[src/rtl/fetch_unit_pkg.sv]
// Shared constants and state encoding for the instruction-fetch stage.
package fetch_unit_pkg;

    localparam int unsigned PC_W   = 16;
    localparam int unsigned INSTR_W = 16;

    localparam logic [PC_W-1:0]    RESET_PC   = 16'h0000;
    localparam logic [3:0]         HLT_OPCODE = 4'hF;
    localparam logic [INSTR_W-1:0] NOP_INSTR  = 16'h0000;
    localparam logic [PC_W-1:0]    PC_INCR    = 16'h0002;

    typedef enum logic {
        StRun  = 1'b0,
        StHold = 1'b1
    } fetch_state_e;

    // True when the fetched word is a halt instruction.
    function automatic logic is_hlt(input logic [INSTR_W-1:0] instr);
        return instr[15:12] == HLT_OPCODE;
    endfunction

endpackage

[src/rtl/fetch_unit_carry_lookahead.sv]
// 16-bit adder/subtractor: 4-bit groups with lookahead across groups,
// ripple inside each group. overflow_o is signed overflow.
module fetch_unit_carry_lookahead (
    input  logic [15:0] a_i,
    input  logic [15:0] b_i,
    input  logic        sub_i,
    output logic [15:0] sum_o,
    output logic        overflow_o
);

    logic [15:0] b_eff;
    logic [15:0] g;
    logic [15:0] p;
    logic [3:0]  grp_g;
    logic [3:0]  grp_p;
    logic [16:0] c;

    // Generate/propagate, group lookahead, then in-group carries and sum.
    always_comb begin
        b_eff = b_i ^ {16{sub_i}};
        g     = a_i & b_eff;
        p     = a_i ^ b_eff;
        grp_g = '0;
        grp_p = '0;
        c     = '0;

        for (int k = 0; k < 4; k++) begin
            grp_g[k] = g[4*k+3]
                     | (p[4*k+3] & g[4*k+2])
                     | (p[4*k+3] & p[4*k+2] & g[4*k+1])
                     | (p[4*k+3] & p[4*k+2] & p[4*k+1] & g[4*k]);
            grp_p[k] = &p[4*k +: 4];
        end

        // Group carry-ins, fully expanded so they do not ripple group to group.
        c[0]  = sub_i;
        c[4]  = grp_g[0] | (grp_p[0] & c[0]);
        c[8]  = grp_g[1] | (grp_p[1] & grp_g[0]) | (grp_p[1] & grp_p[0] & c[0]);
        c[12] = grp_g[2] | (grp_p[2] & grp_g[1]) | (grp_p[2] & grp_p[1] & grp_g[0])
              | (grp_p[2] & grp_p[1] & grp_p[0] & c[0]);
        c[16] = grp_g[3] | (grp_p[3] & grp_g[2]) | (grp_p[3] & grp_p[2] & grp_g[1])
              | (grp_p[3] & grp_p[2] & grp_p[1] & grp_g[0])
              | (grp_p[3] & grp_p[2] & grp_p[1] & grp_p[0] & c[0]);

        for (int k = 0; k < 4; k++) begin
            for (int j = 0; j < 3; j++) begin
                c[4*k+j+1] = g[4*k+j] | (p[4*k+j] & c[4*k+j]);
            end
        end

        sum_o      = p ^ c[15:0];
        overflow_o = c[15] ^ c[16];
    end

endmodule

[src/rtl/fetch_unit.sv]
// Instruction-fetch stage: owns the PC and the IF/ID register, handles
// redirect, stall and halt-on-HLT.
module fetch_unit
    import fetch_unit_pkg::*;
(
    input  logic        clk,
    input  logic        rst,
    input  logic        stall,
    input  logic        redirect,
    input  logic [15:0] redirect_pc,
    output logic [15:0] imem_addr,
    input  logic [15:0] imem_data,
    output logic [15:0] ifid_instr,
    output logic [15:0] ifid_pc_plus2,
    output logic        ifid_valid,
    output logic        fetch_held
);

    fetch_state_e state_q, state_d;
    logic [15:0]  pc_q, pc_d;
    logic [15:0]  ifid_instr_q, ifid_instr_d;
    logic [15:0]  ifid_pc_plus2_q, ifid_pc_plus2_d;
    logic         ifid_valid_q, ifid_valid_d;
    logic [15:0]  pc_plus2;
    logic         unused_pc_ovf;
    logic         unused_redirect_lsb;

    // Targets are halfword aligned; bit 0 of the redirect is dropped.
    assign unused_redirect_lsb = redirect_pc[0];

    fetch_unit_carry_lookahead u_pc_adder (
        .a_i        (pc_q),
        .b_i        (PC_INCR),
        .sub_i      (1'b0),
        .sum_o      (pc_plus2),
        .overflow_o (unused_pc_ovf)
    );

    // Next-state: redirect beats stall, stall beats the per-state action.
    always_comb begin
        state_d         = state_q;
        pc_d            = pc_q;
        ifid_instr_d    = ifid_instr_q;
        ifid_pc_plus2_d = ifid_pc_plus2_q;
        ifid_valid_d    = ifid_valid_q;

        if (redirect) begin
            pc_d         = {redirect_pc[15:1], 1'b0};
            state_d      = StRun;
            ifid_instr_d = NOP_INSTR;
            ifid_valid_d = 1'b0;
        end else if (!stall) begin
            unique case (state_q)
                StRun: begin
                    ifid_instr_d    = imem_data;
                    ifid_pc_plus2_d = pc_plus2;
                    ifid_valid_d    = 1'b1;
                    if (is_hlt(imem_data)) begin
                        state_d = StHold;
                    end else begin
                        pc_d = {pc_plus2[15:1], 1'b0};
                    end
                end
                StHold: begin
                    ifid_instr_d = NOP_INSTR;
                    ifid_valid_d = 1'b0;
                end
            endcase
        end
    end

    // All fetch-stage state, synchronous reset first.
    always_ff @(posedge clk) begin
        if (rst) begin
            state_q         <= StRun;
            pc_q            <= RESET_PC;
            ifid_instr_q    <= NOP_INSTR;
            ifid_pc_plus2_q <= 16'h0000;
            ifid_valid_q    <= 1'b0;
        end else begin
            state_q         <= state_d;
            pc_q            <= pc_d;
            ifid_instr_q    <= ifid_instr_d;
            ifid_pc_plus2_q <= ifid_pc_plus2_d;
            ifid_valid_q    <= ifid_valid_d;
        end
    end

    assign imem_addr     = pc_q;
    assign ifid_instr    = ifid_instr_q;
    assign ifid_pc_plus2 = ifid_pc_plus2_q;
    assign ifid_valid    = ifid_valid_q;
    assign fetch_held    = (state_q == StHold);

endmodule

[config.mk]
export PLATFORM = asap7
export DESIGN_NAME = fetch_unit
export DESIGN_NICKNAME = d
export VERILOG_FILES = /design/src/rtl/fetch_unit_pkg.sv /design/src/rtl/fetch_unit_carry_lookahead.sv /design/src/rtl/fetch_unit.sv
export SDC_FILE = /design/constraint.sdc
export NUM_CORES = 1
export LEC_CHECK = 0
export ABC_AREA = 0
export BUFFER_PORTS_ARGS = -buffer_cell BUFx2_ASAP7_75t_R
export CORE_ASPECT_RATIO = 1.75
export CORE_MARGIN = 1
export CORE_UTILIZATION = 38
export CORNER = BC
export CTS_CLUSTER_DIAMETER = 15
export DETAILED_ROUTE_END_ITERATION = 12
export PLACE_DENSITY = 0.68
export SYNTH_ARGS = -nofsm -noshare
export SYNTH_HDL_FRONTEND = slang
export SYNTH_SLANG_ARGS = --single-unit
[constraint.sdc]
# times in ps, capacitances in fF
create_clock -name clk -period 510 [get_ports clk]
set_clock_uncertainty 15 [all_clocks]
set_input_delay 76.5 -clock clk [delete_from_list [all_inputs] [get_ports clk]]
set_output_delay 76.5 -clock clk [all_outputs]
set_load 1 [all_outputs]
# --- Word-level counts from Yosys, hierarchy flattened ---
# Cells that the tools add are included.
word_totals:
  register_bits: 49
  elab_cells: 42
op_classes:
  eq_ne: 4
  bitwise_logic: 20
  n_reduce_logical: 5
  mux: 8
op_table:
  columns: ["op", "n"]
  rows:
  - ["two-way mux 16 bit", 4]
  - ["case mux 16 bit (2 select lines)", 1]
  - ["XOR 16 bit", 1]
  - ["AND 1 bit", 15]
  - ["AND reduction 4 bit", 2]
  - ["AND reduction 3 bit", 2]
  - ["== test 4 bit (second input constant)", 1]
  - ["inequality test 2 bit (second input constant)", 2]
  - ["NOT 1 bit", 4]
  - ["two-way mux 1 bit", 2]
  - ["inequality test 2 x 1 -> 1 bit (second input constant)", 1]
  - ["case mux 1 bit (2 select lines)", 1]
  - ["OR reduction 2 bit", 1]

# --- Depth between registers and ports, before layout ---
# Gate-level depths: netlist of run 1.
logic_depth:
  ltp_word: 11
  ltp_mapped: 6
  mapped_depth_nobuf: 4

# --- Hierarchy ---
# Synthesis of run 1 repeated with hierarchy kept, for this count alone.
unflattened:
  hier_cells: 387
  hier_area_um2: 46.991
modules_own_cells:
  columns: ["mod", "area_per_inst_um2", "seq_area_each_um2", "instances", "cells_each"]
  rows:
  - ["fetch_unit", 31.653, 14.288, 1, 257]
  - ["fetch_unit_carry_lookahead", 15.338, 0.000, 1, 130]

# --- Worst setup path after synthesis of run 1 ---
# OpenSTA, ideal clock, no wires.
synth_timing:
  path_kind: "input port to flip-flop"
  from: "input rst"
  to: "register pc_q[13] (netlist: imem_addr[13])"
  required_time_ps: 479.7
  setup_time_ps: 15.3
  stages: 6
  t_arrival_ps: 193.2
  setup_slack_ps: 286.5
  cell_sequence: "BUFx2 -> NOR2x1 -> AND3x1 -> BUFx2 -> AND4x1 -> AO221x1"
synth_rtl:
  columns: ["item", "line", "text"]
  rows:
  - ["from (decl)", "fetch_unit.sv:7", "input logic rst,"]
  - ["to (signal assigned)", "fetch_unit.sv:82", "pc_q <= pc_d;"]
  - ["to (decl)", "fetch_unit.sv:20", "logic [15:0] pc_q, pc_d;"]

# --- Worst setup path in the final report of run 1 ---
layout_timing:
  from: "input redirect"
  to: "register pc_q[11] (netlist: imem_addr[11])"
layout_between:
  elab_chain_cells: 2
  elab_cells_between_ends: 5
  cone_classes: "eq/ne: 3; mux: 1; reduce/logical: 1"
layout_lines:
  columns: ["item", "line", "text"]
  rows:
  - ["from (decl)", "fetch_unit.sv:9", "input logic redirect,"]
  - ["inequality test 2 bit (no line) / inequality test 2 x 1 -> 1 bit (equally long branches)", null, null]
  - ["AND reduction 3 bit (no line)", null, null]
# Parallel ways exist; a longest one is shown, timed or not.
# A chain may end at the register's enable or synchronous reset.

==> results.txt, run 1 <==
The insertion delay of the later-clocked pin in the worst-skew pair came out at 44 ps. The standard cell core area came out at 89.9 sq um. For this design, the slowest cell found on the critical path is NOR2x1. The worst slack at placement came out at 194 ps.

The highest net fanout along the worst path is 26. The endpoint identified for the worst register-to-register timing path is ifid_pc_plus2[11]. The H-tree was split into 2 levels.

The final clock period utilization by the worst path came out at between 50% and 60%. After synthesis, the largest family of logic cells by area is simple AND/OR/NAND/NOR gates. The die height is 14.7 um.

The M2 track utilization from global routing is between 10% and 20%. The DRC violations left is 0. Once the clock tree was built, the setup fixing pass inserted 0 buffers.

The share of final-layout standard cells stronger than drive strength 1 is 40.3%. The remaining global-route overflow is 0. The global routing usage summed across all routing layers came out at 7.03%. The simple-gate area share of the yosys netlist came out at approximately a quarter. The routing usage on M4 came out at 2.80%. The total of max-cap violations came out at 0.

The synthesized netlist devotes 23.3% of its cell area to compound gates. Across all layers, the routed design uses 2665 vias. Setup repair after global routing left no endpoint under its margin. The count of endpoints failing setup in the final report came out at 0. The number of buffers added on ports came out at 82. The floorplan step defined a die boundary enclosing 137 sq um. The relative slew slack came out at 59.8%. The number of buffers added by the clock tree synthesis step is 5. The number of distinct library cells after synthesis is 31. Global routing consumed, on the M3 layer, 15.5% of the routing resources.

The boundary pin count is 86. The arrival time of data at the critical path endpoint came out at 286 ps. The length of the first detailed-routing pass in iterations is 2. The required time of the worst setup path is about 540 ps. The number of cells traversed by the worst register-to-register path came out at 4. The maximum number of pins on one net before global-route repair is 30. The number of storage elements in the synthesis netlist is between 40 and 50. The number of global-route vias before repair came out at 2654. The cell count of the worst hold path came out at 2. The final number of hold-violating endpoints came out at 0. CTS saw 48 sinks.

The fraction of the core area covered by cells at the end of the flow is 48.1%. The static leakage is 0.0248 uW. The worst setup path is launched from an input pin. The tightest hold path in the finished design has a slack of 31.2 ps. The number of routed nets with antenna violations is 0. The mean cell area of the mapped netlist is between 0.1 and 0.15 sq um.

The via count normalized by instance count is 5.96. Once the floorplan was initialized, standard cells occupied 39.2% of the core. The synthesized netlist devotes 0% of its cell area to adder and majority cells.

The critical path in this run is classified as in -> reg. Across the VDD grid, the largest voltage drop is 1.45 mV. The peak-usage layer in the global routing report is M3.

The number of rows in the core area is 46. For hold timing, the worst endpoint is ifid_pc_plus2[13]. The detailed router's first-iteration violation count is 45. The portion of the post-synthesis area used by sequential elements came out at between 30% and 40%. The clock-pin slew reported for the worst setup and hold paths after clock tree synthesis is 20 ps. For the pin with the worst max-slew slack, the measured transition is 129 ps.

The startpoint identified for the worst register-to-register timing path is imem_addr[1]. The post-synthesis xor/xnor area fraction came out at 2.78%. The clock tree root driver cell is BUFx4. The number of gates resized after CTS is 0. The first global-routing pass estimated 1210 um of wire. The worst path meets setup with roughly 250 ps of slack. For this run, the leading register cell type out of synthesis is DFFHQNx1. The net count of the finished layout is 390.

The synthesized instance count is around 280. The setup TNS is 0 ps. The wire length reported by the detailed router came out at 769 um. The max-slew violation count came out at 0. In this design, the stage delay of the slowest critical-path cell is 61 ps. Measured along the x axis, the die boundary spans about 9.3 um.

The buffering stage count on the worst path with inverters included is 1. Broken down by cell family, the worst path's largest delay share belongs to simple AND/OR/NAND/NOR gates. The area growth from synthesis to final layout came out at 22.7%. The filler cell count is 523. The maximum frequency from static timing analysis came out at 3850 MHz.

The flow ran to the end, and the final reports show no timing, DRC or antenna violations. The total of warnings raised by yosys came out at 1. The proportion of synthesized flip-flops having asynchronous set or reset is 0%. The per-cell routed wire length is 1.72 um. Traced cell by cell, the critical path runs through BUFx2, NOR2x1, AND3x1, AND2x2, AO32x1. The hold buffer count at CTS is 0. TritonCTS built the clock tree.

At the end of routability-driven placement, the weighted congestion stood at 0.557. The worst-case register-to-register setup slack is 297 ps. The class of the tightest hold or removal check is reg -> reg.

The antenna diode count came out at 0. The power density over the cells came out at 6570 mW/mm^2. The element type at the critical path end is a flip-flop. The completed layout was analyzed and its total power is 284 uW. In this run the cell area of the synthesized design comes to 35.2 sq um. The maximum buffer depth of the clock tree is 2. The half-perimeter wire length after detailed placement came out at 598 um. In this run the most critical hold path is launched from ifid_pc_plus2[13]. The routed design could run at a clock period as short as roughly 260 ps.
==> through the flow <==
stage / std cells / area [sq um]
after CTS: 447 / 43.2
after global placement: 439 / 42.4
after global routing: 447 / 43.2
after detailed placement: 439 / 42.4
final: 447 / 43.2
after floorplan: 284 / 35.2
==> metal layers <==
metal | wire length, um | share of wire, %
M7 | 0 | 0
M6 | 0 | 0
M3 | 410 | 53
M5 | 46 | 6.0
M2 | 259 | 34
M4 | 52 | 6.8
==> state kept, by name, indices dropped and copies added (netlist names) <==
name / flops
ifid_instr: 16
ifid_valid: 1
fetch_held: 1
ifid_pc_plus2: 15
imem_addr: 15
==> report_power, final <==
group | total [uW] | internal [uW] | switching, uW
Sequential | 155 | 149 | 5.85
Clock | 78.5 | 33.4 | 45.1
Combinational | 50.5 | 27.2 | 23.3
==> how the worst max path moves through the flow <==
stage	start	end	slack, ps	cells past startpoint
4_1_cts	redirect	imem_addr[11]	247	5
5_1_grt	redirect	imem_addr[11]	239	5
2_1_floorplan	rst	imem_addr[13]	286	6
3_5_place_dp	redirect	imem_addr[11]	194	5
6_report	redirect	imem_addr[11]	250	5
3_3_place_gp	redirect	imem_addr[11]	197	5
==> cells in the final DEF, fill, tap and decap left out <==
cell type | Yosys | routed
NAND2x1 | 6 | 6
OR2x2 | 2 | 2
OR3x1 | 11 | 11
TIELOx1 | 1 | 2
OA211x2 | 6 | 6
AND5x1 | 1 | 1
AO31x2 | 2 | 2
OR5x1 | 3 | 3
XNOR2x1 | 1 | 1
OR4x2 | 1 | 1
BUFx4f | 0 | 1
NOR2x1 | 12 | 12
AO21x1 | 14 | 14
AOI21x1 | 1 | 1
AO221x1 | 2 | 2
AND4x1 | 3 | 3
OAI21x1 | 2 | 2
INVx1 | 52 | 52
NAND3x1 | 1 | 1
OA21x2 | 6 | 6
BUFx2 | 17 | 84
NOR3x1 | 2 | 2
AND3x1 | 9 | 9
OR4x1 | 6 | 6
AND2x2 | 30 | 30
AO22x1 | 24 | 24
AO32x1 | 12 | 12
OR3x4 | 1 | 1
DFFHQNx1 | 48 | 48
XNOR2x2 | 5 | 5
BUFx4 | 0 | 5
==> worst register-to-register path: cells and delay by family (launching register included) <==
kind	cells	stage delay (ps)
AOI/OAI and AO/OA	1	20
DFF	1	57
and+or+nand+nor	3	113
==> synthesized netlist by cell type, drive strengths merged (3+ instances only) <==
master,n,area [sq um]
INV,52,2.27
DFFHQN,48,14.0
AND2,30,2.62
AO22,24,3.15
BUF,19,1.47
AO21,14,1.22
AO32,12,1.40
NOR2,12,1.05
OR3,12,1.09
AND3,9,0.787
OR4,7,0.729
NAND2,6,0.525
OA211,6,0.700
OA21,6,0.612
XNOR2,6,0.977
AND4,3,0.306
OR5,3,0.350
==> final cells by class <==
type / instances / area (sq um) / share of cell area, %
timing repair buffer: 82 / 5.98 / 13.8
multi-input combinational: 163 / 17.4 / 40.3
inverter: 52 / 2.27 / 5.26
clock buffer: 8 / 0.773 / 1.79
sequential: 48 / 14.0 / 32.4
tie: 2 / 0.0875 / 0.202
tap: 92 / 2.68 / 6.21
==> cells by family (layout without fill, tap and decap cells) <==
family | Yosys count | in the layout
simple gates | 88 | 88
buf+inv | 71 | 142
compound gates | 69 | 69
flops | 48 | 48
xor+xnor | 6 | 6
other cells | 1 | 2
(Power assumes the default switching activity.)
==> inputs of run 2 (changes only) <==
==> constraint.sdc (replaced) <==
# times in ps, capacitances in fF
create_clock -name clk -period 250 [get_ports clk]
set_clock_uncertainty 15 [all_clocks]
set_input_delay 37.5 -clock clk [delete_from_list [all_inputs] [get_ports clk]]
set_output_delay 37.5 -clock clk [all_outputs]
set_load 1 [all_outputs]
==> results.txt, run 2 (synthesis results as in run 1) <==
The global routing usage summed across all routing layers is 7.23% (was 7.03%). The CTS tree is done (unchanged). The fraction of the core area covered by cells at the end of the flow is 48.4% (was 48.1%). The remaining global-route overflow is 0 (unchanged). The final number of hold-violating endpoints is 0 (unchanged). The clock-pin slew reported for the worst setup and hold paths after clock tree synthesis was 20 ps (about the same). The arrival time of data at the critical path endpoint is 237 ps (was 286 ps).

The insertion delay of the later-clocked pin in the worst-skew pair is 42 ps (was 44 ps). The nature of the critical path startpoint was a flip-flop (was input pin). Commonest cells after routing, fill and taps aside: BUFx2, INVx1, DFFHQNx1 (unchanged). The largest stage delay on the critical path was 56 ps (was 61 ps).

The total die area came out at 137 sq um (unchanged). The wire length reported by the detailed router is 786 um (was 769 um). The antenna diode count is 0 (unchanged). The via count normalized by instance count came to 6.10 (was 5.96). The highest net fanout along the worst path came out at 8 (was 26). The boundary pin count came out at 86 (unchanged). The length of the first detailed-routing pass in iterations came out at 2 (unchanged). The total area of multi-input combinational cells is 17.4 sq um (unchanged). The number of buffers added by the clock tree synthesis step came out at 5 (unchanged).

The total chip power was 556 uW (was 284 uW). The static leakage is 0.0250 uW (was 0.0248 uW). The via count came to 2750 (was 2665). The area growth from synthesis to final layout came out at 23.6% (was 22.7%).

The most common cell after layout, fill and taps aside was BUFx2 (unchanged). The shortest clock period the worst path allows after layout is ~210 ps. Worst path cell trace: OR5x1, OR5x1, AND2x2, AO32x1 (was BUFx2, NOR2x1, AND3x1, AND2x2, AO32x1). The M2 wire length came out at 256 um (was 259 um). The worst hold slack is 1.25 ps (was 31.2 ps). The worst-case register-to-register setup slack is 39 ps (was 297 ps). The die height is 14.7 um (unchanged). The power density over the cells is 12800 mW/mm^2 (was 6570 mW/mm^2). The footprint of the flip-flops and latches came out at 14.0 sq um (unchanged). The filler cell count is 557 (was 523).

The relative slew slack is 70.2% (was 59.8%). The clock tree root driver cell is BUFx4 (unchanged). The top cell family by delay on the critical path is simple AND/OR/NAND/NOR gates (unchanged). The setup TNS is 0 ps (unchanged). The maximum frequency from static timing analysis came out at approximately 4700 MHz. The number of buffers added on ports came out at 82 (unchanged). The final clock period utilization by the worst path came out at 84.2%. The half-perimeter wire length after detailed placement is 618 um (was 598 um). The number of nets in the final layout is 397 (was 390). The amount of wire on M3 after detailed routing came out at 424 um (was 410 um). The required time of the worst setup path is 277 ps (was 537 ps). The flip-flop count of the largest register after layout is 16 (unchanged). Outcome: finished clean (unchanged).

The number of sinks on the clock net is 48 (unchanged). The class of the tightest hold or removal check is in -> reg (was reg -> reg). The detailed-routed wire length on M4 is 59 um (was 52 um). The count of endpoints failing setup in the final report is 0 (unchanged). The starting utilization of the core area came out at 39.2% (unchanged). The standard cell with the maximum stage delay on the critical path was DFFHQNx1 (was NOR2x1).

The number of rows in the core area is 46 (unchanged). Unrepaired setup endpoints after global routing: false (unchanged). The DRC violations left came out at 0 (unchanged). The number of routed nets with antenna violations is 0 (unchanged).

The H-tree level count is 2 (unchanged). The total of max-cap violations came to 0 (unchanged). The maximum number of pins on one net before global-route repair is 29 (was 30). The number of global-route vias before repair is 2750 (was 2654). The share of final-layout standard cells stronger than drive strength 1 is 40.9% (was 40.3%). The buffering stage count on the worst path with inverters included came to 0 (was 1). The per-cell routed wire length came out at 1.74 um (was 1.72 um).

The detailed router's first-iteration violation count came out at 33 (was 45). The max-slew violation count is 0 (unchanged). The worst voltage drop across the vdd grid came out at 3.75 mV (was 1.45 mV).

The element type at the critical path end is a flip-flop (unchanged). The first-pass GRT wire length is 1250 um (was 1210 um). The global placer's final weighted congestion came out at 0.554 (was 0.557).

The slew at the pin closest to its max-slew limit is 95.3 ps (was 129 ps). The maximum buffer depth of the clock tree is 2 (unchanged). The cell occurring most often along the worst timing path is OR5x1. The x dimension of the die is 9.28 um (unchanged). The standard cell core area was 89.9 sq um (unchanged). The worst setup path category is reg -> reg (was in -> reg).
run 2: changes by cell type in the layout (fill, tap and decap cells not counted):
cell,change
BUFx4f,-1
BUFx2,+1
BUFx3,+4
run 2: final timing paths:
kind                          start           endpoint  cells after the start
hold / removal        imem_data[10]     ifid_instr[10]                      3
hold reg to reg   ifid_pc_plus2[13]  ifid_pc_plus2[13]                      2
setup reg to reg       imem_addr[1]  ifid_pc_plus2[10]                      4
setup / recovery       imem_addr[1]  ifid_pc_plus2[10]                      4
run 2: what timing repair did:
action | in CTS | in global routing
setup buffers | 0 | 0
gates resized for setup | 0 | 0
hold buffers | 2 | 1
hold endpoints to repair | 2 | 1
run 2: cell type report:
type                    count  share of cell area [%]
flip-flops and latches     48                    32.2
inverters                  52                    5.23
clock buffers               5                    1.17
tie cells                   2                   0.201
repair buffers             89                    15.0
well taps                  92                    6.17
multi-input cells         163                    40.0
run 2: tightest hold or removal path: stages:
cell and delay, ps:
BUFx2 10, AO22x1 13, AND2x2 13
run 2: per-stage QoR:
step	worst slack [ps]	std cells	cell area [sq um]
6_report	39.4	451	43.5
3_3_place_gp	34.8	443	42.8
4_1_cts	39.9	450	43.4
5_1_grt	34.0	451	43.5
3_5_place_dp	33.9	443	42.8
2_1_floorplan	53.7	284	35.2
run 2: routing by layer:
layer | GRT usage, % | vias to the layer above | part of all wire [%]
M1 | - | 1111 | -
M2 | 12.1 | 1442 | 33
M3 | 16.6 | 147 | 54
M4 | 2.91 | 50 | 7.5
M5 | 3.25 | 0 | 5.9
M6 | 0 | 0 | 0
M7 | 0 | - | 0
run 2: power breakdown:
part | total, uW | internal [uW] | switching [uW] | leakage (uW)
logic | 106 | 57.4 | 48.3 | 0.0168
clock network | 135 | 48.6 | 85.9 | 0.000381
registers | 316 | 304 | 11.9 | 0.00783
==> inputs of run 3 (changes only) <==
==> constraint.sdc (replaced) <==
# times in ps, capacitances in fF
create_clock -name clk -period 220 [get_ports clk]
set_clock_uncertainty 15 [all_clocks]
set_input_delay 33 -clock clk [delete_from_list [all_inputs] [get_ports clk]]
set_output_delay 33 -clock clk [all_outputs]
set_load 1 [all_outputs]
==> results.txt, run 3 (synthesis results as in run 1) <==
The via count came out at 2954 (was 2750). The number of buffers added on ports is 82 (unchanged). The launch point of the worst reg-to-reg path is imem_addr[1] (unchanged). The number of rows in the core area is 46 (unchanged). The nature of the critical path startpoint was a flip-flop (unchanged). The end of the critical path is ifid_pc_plus2[10] (unchanged). The detailed router's first-iteration violation count is 46 (was 33). The switching portion of total power came out at 25.4% (was 26.3%). The number of routed nets with antenna violations came out at 0 (unchanged). The terminus of the critical flop-to-flop path is ifid_pc_plus2[10] (unchanged).

The number of global-route vias before repair is 3015 (was 2750). The required time of the worst setup path is 248 ps (was 277 ps). The detailed-routed wire length on M4 is 62 um (was 59 um). The static leakage came out at 0.0279 uW (was 0.0250 uW). The CTS tree is done (unchanged). The arrival time of data at the critical path endpoint is 228 ps (was 237 ps). The number of nets in the final layout came out at 439 (was 397).

The sequential share of power was 51.2% (was 56.8%). The share of final-layout standard cells stronger than drive strength 1 is 47.4% (was 40.9%). The length of the first detailed-routing pass in iterations came out at 4 (was 2). The remaining global-route overflow is 0 (unchanged). The standard cell with the maximum stage delay on the critical path is OR5x1 (was DFFHQNx1).

The area growth from synthesis to final layout is 33.8% (was 23.6%). The worst voltage drop across the vdd grid came out at 4.52 mV (was 3.75 mV). The wire length reported by the detailed router was 822 um (was 786 um). The clock-pin slew reported for the worst setup and hold paths after clock tree synthesis is 19 ps (was 20 ps).

The boundary pin count came out at 86 (unchanged). Unrepaired setup endpoints after global routing: false (unchanged). The final number of hold-violating endpoints came out at 0 (unchanged).

The M2 wire length is 269 um (was 256 um). The H-tree level count was 2 (unchanged). The max-slew violation count came to 0 (unchanged). The maximum number of pins on one net before global-route repair came out at 29 (unchanged). The maximum buffer depth of the clock tree was 2 (unchanged). The clock tree root driver cell is BUFx4 (unchanged). The worst hold slack came out at 3.81 ps (was 1.25 ps). The amount of wire on M3 after detailed routing came out at 444 um (was 424 um). The final clock period utilization by the worst path came out at 90.8% (was 84.2%). The startpoint of the most critical setup path is imem_addr[1] (unchanged). The slew at the pin closest to its max-slew limit is 53.9 ps (was 95.3 ps). The via count normalized by instance count is 5.97 (was 6.10). Commonest cells after routing, fill and taps aside: BUFx2, INVx1, DFFHQNx1 (unchanged). The DRC violations left was 0 (unchanged).

The combinational share of power came out at 20.8% (was 19.0%). The class of the tightest hold or removal check is in -> reg (unchanged). The largest stage delay on the critical path is 51 ps (was 56 ps). The most common cell after layout, fill and taps aside is BUFx2 (unchanged). Outcome: finished clean (unchanged). The total of max-cap violations is 0 (unchanged).

The per-cell routed wire length is 1.66 um (was 1.74 um). The number of buffers added by the clock tree synthesis step is 5 (unchanged). The count of endpoints failing setup in the final report was 0 (unchanged). The worst setup path category is reg -> reg (unchanged).

The half-perimeter wire length after detailed placement was 638 um (was 618 um). The clock share of power came out at 28.0% (was 24.2%). The setup TNS was 0 ps (unchanged). The flip-flop count of the largest register after layout is 16 (unchanged).

The hold buffer count at CTS came to 31 (was 2). The standard cell core area came out at 89.9 sq um (unchanged). The number of sinks on the clock net was 48 (unchanged). The relative slew slack is 83.2% (was 70.2%). The post-CTS repair timing setup buffer count is 0 (unchanged). The x dimension of the die is 9.28 um (unchanged). The maximum frequency from static timing analysis came out at 5000 MHz (was 4750 MHz).

The element type at the critical path end is a flip-flop (unchanged). The shortest clock period the worst path allows after layout came out at 200 ps (was 211 ps). The insertion delay of the later-clocked pin in the worst-skew pair was 43 ps (was 42 ps). The highest net fanout along the worst path is 8 (unchanged). The first-pass GRT wire length came out at 1340 um (was 1250 um). The cell occurring most often along the worst timing path was OR5x1 (unchanged). The number of cells traversed by the worst register-to-register path came to 4 (unchanged). The worst-case register-to-register setup slack is 20 ps (was 39 ps).

The power density over the cells was 14700 mW/mm^2 (was 12800 mW/mm^2). The number of gates resized after CTS came out at 0 (unchanged). The global routing usage summed across all routing layers came out at 7.70% (was 7.23%).

The total die area came out at 137 sq um (unchanged). The net switching power came to 175 uW (was 146 uW). The die height is 14.7 um (unchanged). The starting utilization of the core area came to 39.2% (unchanged). The global placer's final weighted congestion is 0.550 (was 0.554). The antenna diode count came to 0 (unchanged). The internal cell power came out at 516 uW (was 410 uW). Worst path cell trace: OR5x1, OR5x1, AND2x2, AO32x1 (unchanged).
## run 3: layout make-up
class	count	area, sq um
fill	518	42.8
sequential	48	14.0
multi-input combinational	163	17.4
tap	92	2.68
inverter	52	2.27
timing repair buffer	131	9.81
clock buffer	7	0.816
tie	2	0.0875
## run 3: per-stage QoR
step	instance area (sq um)	setup WS, ps	total power (uW)	instances	utilization, %
2_1_floorplan	35.2	23.7	455	284	-
3_3_place_gp	44.0	18.1	498	457	49.0
3_5_place_dp	44.0	17.1	499	457	49.0
4_1_cts	47.1	21.6	695	495	52.4
5_1_grt	47.1	16.4	713	495	52.4
6_report	47.1	20.1	691	495	52.4
## run 3: power by group through the flow
stage	Sequential [uW]	Clock, uW	Combinational [uW]
after floorplan	368	0	87.1
after global placement	366	0	131
after detailed placement	366	0	132
after CTS	354	196	145
after global routing	355	207	151
final	354	193	144
## run 3: routing by layer
metal	share of wire, %	track usage [%]	vias to the layer above
M5	5.6	3.19	0
M4	7.5	2.85	53
M7	0	0	-
M6	0	0	0
M3	54	17.8	172
M2	33	13.3	1532
M1	-	-	1197
## run 3: worst min-delay path by stage
stage | startpoint | end | slack [ps] | cells after the start
2_1_floorplan | redirect_pc[13] | imem_addr[13] | 26 | 1
3_3_place_gp | ifid_pc_plus2[13] | ifid_pc_plus2[13] | 31 | 2
3_5_place_dp | ifid_pc_plus2[13] | ifid_pc_plus2[13] | 31 | 2
4_1_cts | redirect_pc[13] | imem_addr[13] | 2 | 3
5_1_grt | redirect_pc[13] | imem_addr[13] | 2 | 3
6_report | redirect_pc[13] | imem_addr[13] | 4 | 3
## run 3: critical path: cells and delay by family, from the launching register on
family	cells	cell delay, ps
AOI/OAI and AO/OA	1	21
DFF	1	49
and+or+nand+nor	3	114
